### src/rtl/renode_ahb_apb_bridge.sv
// AHB-Lite subordinate to APB4 bridge. It accepts single 32-bit word transfers and turns
// each one into one APB SETUP+ACCESS pair. APB wait states and errors go back on hreadyout/hresp.
module renode_ahb_apb_bridge #(
  parameter int AddressWidth = 20,
  parameter int DataWidth    = 32
) (
  input  logic                    hclk,
  input  logic                    hresetn,
  input  logic                    hsel,
  input  logic [AddressWidth-1:0] haddr,
  input  logic [1:0]              htrans,
  input  logic                    hwrite,
  input  logic [2:0]              hsize,
  input  logic [2:0]              hburst,
  input  logic                    hready,
  input  logic [DataWidth-1:0]    hwdata,
  input  logic [DataWidth/8-1:0]  hwstrb,
  output logic                    hreadyout,
  output logic                    hresp,
  output logic [DataWidth-1:0]    hrdata,
  output logic [AddressWidth-1:0] paddr,
  output logic                    psel,
  output logic                    penable,
  output logic                    pwrite,
  output logic [DataWidth-1:0]    pwdata,
  output logic [DataWidth/8-1:0]  pstrb,
  input  logic [DataWidth-1:0]    prdata,
  input  logic                    pready,
  input  logic                    pslverr
);

  if (DataWidth != 32) begin : g_width_check
    $fatal(1, "renode_ahb_apb_bridge: only DataWidth=32 is supported");
  end

  typedef enum logic [2:0] {
    IDLE   = 3'd0,
    SETUP  = 3'd1,
    ACCESS = 3'd2,
    ERR1   = 3'd3,
    ERR2   = 3'd4
  } state_e;

  state_e                  state_r, next_state_s;
  logic                    accept_s, legal_s, capture_s, read_done_s;
  logic                    hreadyout_s, hresp_s, psel_s, penable_s;
  logic                    hreadyout_r, hresp_r, psel_r, penable_r, pwrite_r;
  logic [AddressWidth-1:0] paddr_r;
  logic [DataWidth-1:0]    hrdata_r;

  assign accept_s    = hsel & hready & htrans[1];
  assign legal_s     = (hsize == 3'b010) && (hburst == 3'b000);
  assign read_done_s = (state_r == ACCESS) && pready && !pslverr && !pwrite_r;

  // Next-state decode; new transfers are only taken in IDLE and ERR2.
  always_comb begin
    next_state_s = state_r;
    capture_s    = 1'b0;
    case (state_r)
      IDLE, ERR2: begin
        if (accept_s) begin
          capture_s    = 1'b1;
          next_state_s = legal_s ? SETUP : ERR1;
        end else begin
          next_state_s = IDLE;
        end
      end
      SETUP:  next_state_s = ACCESS;
      ACCESS: begin
        if (pready) begin
          next_state_s = pslverr ? ERR1 : IDLE;
        end else begin
          next_state_s = ACCESS;
        end
      end
      ERR1:    next_state_s = ERR2;
      default: next_state_s = IDLE;
    endcase
  end

  // Per-state output values, computed from the next state so the outputs can be registered.
  always_comb begin
    hreadyout_s = 1'b1;
    hresp_s     = 1'b0;
    psel_s      = 1'b0;
    penable_s   = 1'b0;
    case (next_state_s)
      IDLE:   hreadyout_s = 1'b1;
      SETUP: begin
        hreadyout_s = 1'b0;
        psel_s      = 1'b1;
      end
      ACCESS: begin
        hreadyout_s = 1'b0;
        psel_s      = 1'b1;
        penable_s   = 1'b1;
      end
      ERR1: begin
        hreadyout_s = 1'b0;
        hresp_s     = 1'b1;
      end
      ERR2: begin
        hreadyout_s = 1'b1;
        hresp_s     = 1'b1;
      end
      default: hreadyout_s = 1'b1;
    endcase
  end

  // State and registered handshake outputs.
  always_ff @(posedge hclk or negedge hresetn) begin
    if (!hresetn) begin
      state_r     <= IDLE;
      hreadyout_r <= 1'b1;
      hresp_r     <= 1'b0;
      psel_r      <= 1'b0;
      penable_r   <= 1'b0;
    end else begin
      state_r     <= next_state_s;
      hreadyout_r <= hreadyout_s;
      hresp_r     <= hresp_s;
      psel_r      <= psel_s;
      penable_r   <= penable_s;
    end
  end

  // Address/direction captured at acceptance; they hold until the next accepted transfer.
  always_ff @(posedge hclk or negedge hresetn) begin
    if (!hresetn) begin
      paddr_r  <= {AddressWidth{1'b0}};
      pwrite_r <= 1'b0;
    end else if (capture_s) begin
      paddr_r  <= haddr;
      pwrite_r <= hwrite;
    end else begin
      paddr_r  <= paddr_r;
      pwrite_r <= pwrite_r;
    end
  end

  // Read data holds across writes and errors; only a clean read completion updates it.
  always_ff @(posedge hclk or negedge hresetn) begin
    if (!hresetn) begin
      hrdata_r <= {DataWidth{1'b0}};
    end else if (read_done_s) begin
      hrdata_r <= prdata;
    end else begin
      hrdata_r <= hrdata_r;
    end
  end

  assign hreadyout = hreadyout_r;
  assign hresp     = hresp_r;
  assign hrdata    = hrdata_r;
  assign psel      = psel_r;
  assign penable   = penable_r;
  assign paddr     = paddr_r;
  assign pwrite    = pwrite_r;
  // The manager holds hwdata through the stalled data phase, so a pass-through is stable on APB.
  assign pwdata    = psel_r ? hwdata : {DataWidth{1'b0}};
  assign pstrb     = pwrite_r ? hwstrb : {(DataWidth/8){1'b0}};

endmodule
### config.mk
export PLATFORM = ihp-sg13g2
export DESIGN_NAME = renode_ahb_apb_bridge
export DESIGN_NICKNAME = d
export VERILOG_FILES = /design/src/rtl/renode_ahb_apb_bridge.sv
export SDC_FILE = /design/constraint.sdc
export NUM_CORES = 1
export LEC_CHECK = 0
export ABC_AREA = 1
export BUFFER_PORTS_ARGS = -buffer_cell sg13g2_buf_2
export CAP_MARGIN = 20
export CELL_PAD_IN_SITES_DETAIL_PLACEMENT = 1
export CELL_PAD_IN_SITES_GLOBAL_PLACEMENT = 2
export CORE_MARGIN = 20
export CORE_UTILIZATION = 28
export CTS_CLUSTER_DIAMETER = 200
export DETAILED_ROUTE_END_ITERATION = 12
export HOLD_SLACK_MARGIN = 0.03
export PLACE_DENSITY = 0.93
export SLEW_MARGIN = 20
export SYNTH_ARGS = -nofsm -noshare
export SYNTH_HDL_FRONTEND = slang
export SYNTH_SLANG_ARGS = --single-unit
### constraint.sdc
create_clock -name hclk -period 2.1 [get_ports hclk]
set_input_delay 0.21 -clock hclk [delete_from_list [all_inputs] [get_ports hclk]]
set_output_delay 0.21 -clock hclk [all_outputs]
set_load 0.05 [all_outputs]
* Word level (Yosys, flattened, before mapping) *
Index checks and enable logic that the tools add are counted.

cells by class
  eq/ne operators = 9
  muxes and demuxes = 13
  bitwise logic cells = 2
  reduce and logical (&&, ||, !) cells = 12

operators by type and width
  kind                                                              number
  32-bit two-way mux                                                1
  3-bit by 2-bit == test with 1-bit output (second input constant)  5
  3-bit one-hot mux with 4 select lines                             1
  2-bit two-way mux                                                 4
  3-bit by 1-bit == test with 1-bit output (second input constant)  2
  3-bit == test (second input constant)                             2
  3-bit zero test                                                   2
  1-bit two-way mux                                                 6
  2-bit OR reduction                                                3
  1-bit logical AND                                                 4
  4-bit two-way mux                                                 1
  3-bit OR reduction                                                1
  1-bit bitwise AND                                                 2
  1-bit zero test                                                   2

word-level totals
  bits in registers = 60
  input bits = 103
  output and inout port bits = 93
  logic and storage cells = 44

* Depth between registers and ports, before layout *
Gate-level depths: netlist of the first run.

  word-level depth = 8
  depth in mapped cells = 7
  mapped depth without buffers = 7

* Least setup slack after synthesis of the first run *
Ideal clock, no wire load.

  kind = register to output
  from = reg psel_r (netlist: psel)
  to = out pwdata[0]
  arrival time = 837 ps
  required time = 1890 ps
  path slack = 1053 ps
  cell stages (with the launch flop) = 5
  buffers on the path = 2
  cell sequence = dfrbpq_1 -> buf_1 -> buf_1 -> nand2_1 -> inv_1

on the way
  longest elaborated chain between the ends = 1

ends and longest elaborated chain
  what                      RTL line  source
  start: declaration        47        logic hreadyout_r, hresp_r, psel_r, penable_r, pwrite_r;
  start signal: assignment  122       psel_r <= psel_s;
  32-bit two-way mux        160       assign pwdata = psel_r ? hwdata : {DataWidth{1'b0}};
  end: declaration          25        output logic [DataWidth-1:0] pwdata,

Every way passes these cells.

* Final worst setup path of the first run *
  from = reg psel_r (netlist: psel)
  to = out pwdata[22]

The elaborated chain is that of the path after synthesis.

==> results of run 1 <==
-- layer usage --
layer	track usage	part of all wire
Metal2	0.151	0.52
Metal3	0.105	0.47
Metal4	0	0.0076
Metal5	0	0
-- cell families after synthesis --
family | count (synthesis) | synth area share
buf+inv | 51 | 0.0800
simple gates | 57 | 0.0941
mux | 53 | 0.203
flops | 60 | 0.617
compound gates | 3 | 0.00572
-- synth_stat cells --
library cell,number,area share
mux2_1,51,0.19
nor2_2,1,0.0023
nand2b_1,2,0.0038
nand2_1,41,0.063
buf_1,4,0.0061
inv_1,41,0.047
nor3_2,1,0.0034
inv_4,1,0.0023
buf_8,5,0.025
nor2_1,5,0.0076
nor3_1,2,0.0038
mux2_2,2,0.0084
nand3_1,2,0.0038
dfrbpq_1,60,0.62
a21oi_1,3,0.0057
nor2b_1,1,0.0019
nor2b_2,1,0.0027
nand2_2,1,0.0023
-- layout make-up --
class                           count  area, µm²
Multi-Input combinational cell    113       1440
Fill cell                        1151       9280
Sequential cell                    60       2940
Clock buffer                       17        392
Clock inverter                      4       21.8
Timing Repair Buffer              216       1920
Inverter                           42        234
-- path summary, 6_finish.rpt --
kind,endpoint,startpoint,cells after the start,slack (ns)
setup / recovery,pwdata[22],psel$_DFF_PN0_,5,0.71
hold / removal,paddr[15]$_DFFE_PN0P_,haddr[15],2,0.07
setup reg to reg,hrdata[11]$_DFFE_PN0P_,pwrite$_DFFE_PN0P_,5,0.92
hold reg to reg,state_r[2]$_DFF_PN0_,state_r[2]$_DFF_PN0_,1,0.30
max in group asynchronous,paddr[8]$_DFFE_PN0P_,hresetn,3,1.48
min in group asynchronous,hrdata[21]$_DFFE_PN0P_,hresetn,1,0.08
-- metrics by stage --
stage / area, µm² / util
floorplan: 4760 / -
global placement: 6530 / 0.403
detailed placement: 6530 / 0.403
CTS: 6950 / 0.428
global route: 6950 / 0.428
finish: 6950 / 0.428
-- worst max-delay path: cells and delay by family (launching register included) --
family,cells,cell delay (ns)
buf+inv,4,0.54
flops,1,0.24
simple gates,1,0.08
-- sequential cells by signal, summed over array words and instances, names as in the netlist --
name,flops
penable,1
state_r,3
hresp,1
psel,1
hreadyout,1
pwrite,1
hrdata,32
paddr,20
-- power groups by stage --
stage / Combinational (µW) / Sequential [µW] / Clock, µW
floorplan: 790 / 3310 / 0
global placement: 2350 / 2490 / 0
detailed placement: 2390 / 2500 / 0
CTS: 2390 / 2490 / 911
global route: 2480 / 2530 / 960
finish: 2360 / 2480 / 893
==> run_summary.xml, run 1 <==
<?xml version="1.0" encoding="UTF-8"?>
<metrics>
  <group name="clock_network">
    <metric name="ctsLongestPathBuffers" unit="">2</metric>
    <metric name="clock_sink_count" unit="">60</metric>
    <metric name="ctsHoldBuffers" unit="">0</metric>
    <metric name="cts-buffers-inserted" unit="">17</metric>
    <metric name="cts_repair_resize_count" unit="">0</metric>
    <metric name="h-tree-depth" unit="">4</metric>
    <metric name="tritoncts_clock_tree" unit="">done</metric>
    <metric name="clk_root_buffer_cell" unit="">buf_4</metric>
    <metric name="cts_setup_buffers" unit="">0</metric>
    <metric name="clk-insertion-delay-late" unit="ns">0.33</metric>
    <metric name="clk_pin_slew_worst_paths" unit="ns">0.03</metric>
  </group>
  <group name="timing">
    <metric name="final-hold-violation-count" unit="">0</metric>
    <metric name="timing.final.max_slew_violations" unit="">0</metric>
    <metric name="worst_pin_slew" unit="ns">0.232</metric>
    <metric name="post-route-min-period" unit="ns">1.39</metric>
    <metric name="fin_ws" unit="ns">0.709</metric>
    <metric name="fmaxAchievable" unit="MHz">719</metric>
    <metric name="setup_viol" unit="">0</metric>
    <metric name="setup_tns" unit="ns">0</metric>
    <metric name="fanout_violations" unit="">1</metric>
    <metric name="fin_hold_ws" unit="ns">0.0730</metric>
    <metric name="slew_headroom" unit="">0.907</metric>
    <metric name="period_utilization_post_route" unit="">0.662</metric>
    <metric name="rsz0062_at_grt" unit="">false</metric>
    <metric name="finalClockSkew" unit="ns">0.00344</metric>
  </group>
  <group name="setup_path">
    <metric name="cp_cell_sequence" unit="">buf_1, buf_1, nand2_1, inv_1, buf_2</metric>
    <metric name="worstSetupPathType" unit="">reg2out</metric>
    <metric name="cp-end-kind" unit="">output port</metric>
    <metric name="worst_ep_required_time" unit="ns">1.89</metric>
    <metric name="worst_path_max_delay_cell" unit="">dfrbpq_1</metric>
    <metric name="critical-path-max-stage-delay" unit="ns">0.24</metric>
    <metric name="worst-endpoint-arrival" unit="ns">1.18</metric>
    <metric name="timing.critical_path.from_type" unit="">flop</metric>
    <metric name="worstPathMaxFanout" unit="">8</metric>
    <metric name="critical-path-top-cell-by-count" unit="">buf_1</metric>
  </group>
  <group name="grt">
    <metric name="grt_antenna_before_repair" unit="">0</metric>
    <metric name="first_pass_grt_wire_length" unit="µm">19300</metric>
    <metric name="first_global_vias" unit="">2509</metric>
    <metric name="grt_max_degree" unit="">17</metric>
    <metric name="globalRoute.totalOverflow" unit="">0</metric>
    <metric name="grt.total_usage" unit="">0.0626</metric>
  </group>
  <group name="floorplan">
    <metric name="die_width" unit="µm">170</metric>
    <metric name="nWellTaps" unit="">0</metric>
    <metric name="die_height" unit="µm">170</metric>
    <metric name="initial_utilization" unit="">0.293</metric>
    <metric name="die_area" unit="µm²">29000</metric>
    <metric name="pin_count" unit="">196</metric>
    <metric name="floorplan.core_area" unit="µm²">16200</metric>
    <metric name="rows" unit="">33</metric>
  </group>
  <group name="logic_synthesis">
    <metric name="syn_area" unit="µm²">4760</metric>
    <metric name="postSynthRegisterBits" unit="">60</metric>
    <metric name="postSynthNetCount" unit="">327</metric>
    <metric name="postSynthCellCount" unit="">224</metric>
    <metric name="synth.yosys.seq_area_share" unit="">0.617</metric>
    <metric name="syn_avg_cell_area" unit="µm²">21.3</metric>
    <metric name="yosysWarnings" unit="">1</metric>
    <metric name="post_synth_num_cell_types" unit="">18</metric>
  </group>
  <group name="route">
    <metric name="via_count" unit="">2211</metric>
    <metric name="drt_iter0_markers" unit="">48</metric>
    <metric name="wl_per_cell" unit="µm">30.1</metric>
    <metric name="route.detailed.vias_per_inst" unit="">4.89</metric>
    <metric name="wl_metal4" unit="µm">104</metric>
    <metric name="finalWirelength" unit="µm">13600</metric>
    <metric name="metal2_length" unit="µm">7120</metric>
    <metric name="drt_pre_antenna_iters" unit="">4</metric>
    <metric name="ant_nets" unit="">0</metric>
    <metric name="drc_violation_count_after_routing" unit="">0</metric>
    <metric name="route.metal3.wl" unit="µm">6400</metric>
  </group>
  <group name="pwr">
    <metric name="internal-power" unit="µW">3620</metric>
    <metric name="ir_drop" unit="mV">12.7</metric>
    <metric name="clock_power_share" unit="">0.156</metric>
    <metric name="switchingPower" unit="µW">2120</metric>
    <metric name="power.sequential.fraction" unit="">0.433</metric>
    <metric name="power.density_cell_area" unit="nW/µm²">825</metric>
    <metric name="leakage" unit="µW">0.585</metric>
    <metric name="sw_frac" unit="">0.369</metric>
    <metric name="logic_gate_share_of_total_power" unit="">0.412</metric>
    <metric name="totalPowerFinal" unit="µW">5730</metric>
  </group>
  <group name="finish">
    <metric name="most_frequent_cells_in_the_layout" unit="">194 x buf_2, 60 x dfrbpq_1, 51 x mux2_1</metric>
    <metric name="num-nets-final" unit="">553</metric>
    <metric name="area_growth_syn_to_layout" unit="%">45.9</metric>
    <metric name="mostFrequentLayoutCell" unit="">buf_2</metric>
    <metric name="n_antenna_cell" unit="">0</metric>
    <metric name="drive_gt1_frac" unit="">0.482</metric>
    <metric name="final_cells" unit="">452</metric>
  </group>
  <group name="placed_design">
    <metric name="gpl.final_weighted_congestion" unit="">0.582</metric>
    <metric name="placement.io_buffers" unit="">194</metric>
    <metric name="placement.setup.worst_slack" unit="ns">0.818</metric>
    <metric name="post-place-cells" unit="">431</metric>
    <metric name="dp_wirelength" unit="µm">11800</metric>
  </group>
  <group name="outcome">
    <metric name="violations_in_the_final_reports" unit="">max-fanout violations</metric>
    <metric name="run_status" unit="">finished, violations left</metric>
  </group>
  <group name="run">
    <metric name="drv.max_cap_violation_count" unit="">0</metric>
  </group>
  <group name="min_path">
    <metric name="timing.hold.worst.class" unit="">in2reg</metric>
  </group>
</metrics>
No activity file was read; power rests on OpenSTA's default activity.
==> inputs of run 2 (changes only) <==
--- a/config.mk
+++ b/config.mk
@@ -11,11 +11,11 @@
 export CELL_PAD_IN_SITES_DETAIL_PLACEMENT = 1
 export CELL_PAD_IN_SITES_GLOBAL_PLACEMENT = 2
 export CORE_MARGIN = 20
-export CORE_UTILIZATION = 28
+export CORE_UTILIZATION = 24
 export CTS_CLUSTER_DIAMETER = 200
 export DETAILED_ROUTE_END_ITERATION = 12
 export HOLD_SLACK_MARGIN = 0.03
-export PLACE_DENSITY = 0.93
+export PLACE_DENSITY = 0.85
 export SLEW_MARGIN = 20
 export SYNTH_ARGS = -nofsm -noshare
 export SYNTH_HDL_FRONTEND = slang
==> constraint.sdc (replaced) <==
create_clock -name hclk -period 1.2 [get_ports hclk]
set_input_delay 0.12 -clock hclk [delete_from_list [all_inputs] [get_ports hclk]]
set_output_delay 0.12 -clock hclk [all_outputs]
set_load 0.05 [all_outputs]
==> run 2 against run 1 <==
  * The run still ends with max-fanout violations unresolved
  * Clock power grew to 3.1 times the previous value
  * Critical path depth did not move
  * Combinational power up 83%
  * Utilization increased by 0.36 points
  * Global-route usage grew 0.20 points
  * Die area rose by 13%
  * Sequential cell count stayed put
  * Critical path type unchanged
  * Largest cell class unchanged
  * Largest power group unchanged
==> run_summary.xml, run 2 (synthesized netlist as in run 1, its figures left out) <==
<?xml version="1.0" encoding="UTF-8"?>
<metrics>
  <group name="outcome">
    <metric name="run_status" unit="">finished, violations left</metric>
    <metric name="violations_in_the_final_reports" unit="">max-fanout violations</metric>
  </group>
  <group name="pwr">
    <metric name="internal-power" unit="µW">7450</metric>
    <metric name="logic_gate_share_of_total_power" unit="">0.379</metric>
    <metric name="ir_drop" unit="mV">16.2</metric>
    <metric name="power.density_cell_area" unit="nW/µm²">1380</metric>
    <metric name="power.sequential.fraction" unit="">0.381</metric>
    <metric name="switchingPower" unit="µW">3980</metric>
    <metric name="clock_power_share" unit="">0.240</metric>
    <metric name="leakage" unit="µW">0.716</metric>
    <metric name="sw_frac" unit="">0.348</metric>
  </group>
  <group name="route">
    <metric name="route.detailed.vias_per_inst" unit="">4.76</metric>
    <metric name="finalWirelength" unit="µm">15600</metric>
    <metric name="wl_per_cell" unit="µm">30.6</metric>
    <metric name="drt_pre_antenna_iters" unit="">4</metric>
    <metric name="metal2_length" unit="µm">8480</metric>
    <metric name="via_count" unit="">2423</metric>
    <metric name="drt_iter0_markers" unit="">43</metric>
    <metric name="ant_nets" unit="">0</metric>
    <metric name="drc_violation_count_after_routing" unit="">0</metric>
    <metric name="route.metal3.wl" unit="µm">7060</metric>
    <metric name="wl_metal4" unit="µm">46</metric>
  </group>
  <group name="timing">
    <metric name="fin_ws" unit="ns">0.0984</metric>
    <metric name="timing.final.max_slew_violations" unit="">0</metric>
    <metric name="fmaxAchievable" unit="MHz">908</metric>
    <metric name="setup_tns" unit="ns">0</metric>
    <metric name="worst_pin_slew" unit="ns">0.214</metric>
    <metric name="fanout_violations" unit="">1</metric>
    <metric name="rsz0062_at_grt" unit="">false</metric>
    <metric name="post-route-min-period" unit="ns">1.10</metric>
    <metric name="setup_viol" unit="">0</metric>
    <metric name="finalClockSkew" unit="ns">0.0105</metric>
    <metric name="final-hold-violation-count" unit="">0</metric>
    <metric name="slew_headroom" unit="">0.915</metric>
    <metric name="period_utilization_post_route" unit="">0.918</metric>
  </group>
  <group name="grt">
    <metric name="grt.total_usage" unit="">0.0646</metric>
    <metric name="first_global_vias" unit="">2827</metric>
    <metric name="grt_antenna_before_repair" unit="">0</metric>
    <metric name="grt_busiest_layer" unit="">Metal2</metric>
    <metric name="globalRoute.totalOverflow" unit="">0</metric>
    <metric name="first_pass_grt_wire_length" unit="µm">22900</metric>
    <metric name="groute.layer.metal3.usage" unit="">0.106</metric>
    <metric name="use_metal2" unit="">0.158</metric>
    <metric name="grt_max_degree" unit="">17</metric>
    <metric name="gr-usage-metal4" unit="">0</metric>
  </group>
  <group name="clock_network">
    <metric name="h-tree-depth" unit="">4</metric>
    <metric name="clk-insertion-delay-late" unit="ns">0.29</metric>
    <metric name="clk_root_buffer_cell" unit="">buf_8</metric>
    <metric name="cts-buffers-inserted" unit="">17</metric>
    <metric name="cts_setup_buffers" unit="">0</metric>
    <metric name="clock_sink_count" unit="">60</metric>
    <metric name="ctsLongestPathBuffers" unit="">2</metric>
    <metric name="tritoncts_clock_tree" unit="">done</metric>
    <metric name="clk_pin_slew_worst_paths" unit="ns">0.03</metric>
  </group>
  <group name="placed_design">
    <metric name="placement.io_buffers" unit="">194</metric>
    <metric name="placement.setup.worst_slack" unit="ns">0.175</metric>
    <metric name="dp_wirelength" unit="µm">12000</metric>
    <metric name="post-place-cells" unit="">435</metric>
    <metric name="gpl.final_weighted_congestion" unit="">0.658</metric>
  </group>
  <group name="floorplan">
    <metric name="die_height" unit="µm">181</metric>
    <metric name="die_area" unit="µm²">32700</metric>
    <metric name="die_width" unit="µm">181</metric>
    <metric name="pin_count" unit="">196</metric>
    <metric name="rows" unit="">36</metric>
    <metric name="initial_utilization" unit="">0.249</metric>
    <metric name="floorplan.core_area" unit="µm²">19100</metric>
    <metric name="nWellTaps" unit="">0</metric>
  </group>
  <group name="setup_path">
    <metric name="rr_worst_depth" unit="">5</metric>
    <metric name="worst-endpoint-arrival" unit="ns">0.98</metric>
    <metric name="timing.critical_path.from_type" unit="">flop</metric>
    <metric name="worst_ep_required_time" unit="ns">1.08</metric>
    <metric name="cpLargestDelayFamily" unit="">buffers and inverters</metric>
    <metric name="worstSetupPathType" unit="">reg2out</metric>
    <metric name="worst_path_max_delay_cell" unit="">dfrbpq_2</metric>
    <metric name="r2r_path_end" unit="">hrdata[12]$_DFFE_PN0P_</metric>
    <metric name="worstPathMaxFanout" unit="">8</metric>
    <metric name="critical_path.reg2reg.startpoint" unit="">state_r[1]$_DFF_PN0_</metric>
    <metric name="timing.reg2reg.setup_slack" unit="ns">0.17</metric>
    <metric name="critical-path-max-stage-delay" unit="ns">0.23</metric>
    <metric name="cp-end-kind" unit="">output port</metric>
    <metric name="cp_cell_sequence" unit="">buf_1, buf_4, nand2_1, inv_1, buf_2</metric>
    <metric name="cp.buffers_inverters" unit="">4</metric>
  </group>
  <group name="finish">
    <metric name="most_frequent_cells_in_the_layout" unit="">195 x buf_2, 59 x dfrbpq_1, 53 x dlygate4sd3_1</metric>
    <metric name="final_cells" unit="">509</metric>
    <metric name="fillerInstances" unit="">1275</metric>
    <metric name="n_antenna_cell" unit="">0</metric>
    <metric name="largest_register_ff_count" unit="">32</metric>
    <metric name="drive_gt1_frac" unit="">0.446</metric>
    <metric name="mostFrequentLayoutCell" unit="">buf_2</metric>
    <metric name="num-nets-final" unit="">610</metric>
    <metric name="area_growth_syn_to_layout" unit="%">73.6</metric>
  </group>
  <group name="min_path">
    <metric name="timing.hold.worst_path_depth" unit="">2</metric>
    <metric name="hold_path.startpoint" unit="">prdata[17]</metric>
    <metric name="whs_endpoint" unit="">hrdata[17]$_DFFE_PN0P_</metric>
    <metric name="timing.hold.worst.class" unit="">in2reg</metric>
  </group>
  <group name="run">
    <metric name="drv.max_cap_violation_count" unit="">0</metric>
  </group>
</metrics>
run 2: cell types whose count changed in the layout (fill, tap and decap cells not counted):
cell | previous run | this run
buf_2 | 194 | 195
buf_16 | 0 | 16
buf_4 | 1 | 6
dlygate4sd3_1 | 0 | 53
dfrbpq_2 | 0 | 1
buf_1 | 22 | 18
dfrbpq_1 | 60 | 59
buf_8 | 16 | 2
run 2: how the worst max path moves through the flow:
stage	startpoint	endpoint	slack [ns]	depth (start not counted)
6_report	psel$_DFF_PN0_	pwdata[6]	0.1	5
3_3_place_gp	state_r[1]$_DFF_PN0_	hrdata[3]$_DFFE_PN0P_	0.17	5
2_1_floorplan	psel$_DFF_PN0_	pwdata[0]	0.24	4
3_5_place_dp	state_r[1]$_DFF_PN0_	hrdata[12]$_DFFE_PN0P_	0.18	5
5_1_grt	psel$_DFF_PN0_	pwdata[3]	0.01	5
4_1_cts	psel$_DFF_PN0_	pwdata[5]	0.005	5
run 2: worst register-to-register path, delay by kind of cell (launching register included):
kind | cells | stage delay, ns
AND/OR/NAND/NOR | 2 | 0.31
flip-flops | 1 | 0.21
buffers and inverters | 2 | 0.24
multiplexers | 1 | 0.17
run 2: power by group through the flow:
stage	combinational [µW]	clock (µW)	sequential (µW)
2_1_floorplan	1380	0	5790
3_3_place_gp	4150	0	4360
3_5_place_dp	4190	0	4380
4_1_cts	4300	2800	4380
5_1_grt	4550	2890	4450
6_report	4330	2740	4360
run 2: area by class of cell:
type                            instances  area, µm²  area share
Clock buffer                           17        749      0.0907
Clock inverter                          4       21.8     0.00264
Inverter                               42        234      0.0283
Multi-Input combinational cell        113       1440       0.174
Sequential cell                        60       2940       0.356
Timing Repair Buffer                  273       2880       0.348
run 2: repair_timing:
item                                    CTS  global route
endpoints found under the hold margin    52             2
endpoints found under the setup margin    8             8
hold buffers                             51             2
resized for setup                         1             5
run 2: per-layer routing:
layer	vias to the layer above	share of wire
Metal5	-	0
Metal4	0	0.0030
Metal2	1102	0.54
Metal3	6	0.45
Metal1	1315	-
run 2: metrics by stage:
stage | util | power (µW) | hold WS [ns] | cell area, µm²
floorplan | - | 7170 | 0.217 | 4760
global placement | 0.345 | 8510 | 0.286 | 6600
detailed placement | 0.345 | 8580 | 0.291 | 6600
CTS | 0.429 | 11500 | 0.0346 | 8210
global route | 0.432 | 11900 | 0.0608 | 8260
finish | 0.432 | 11400 | 0.0484 | 8260
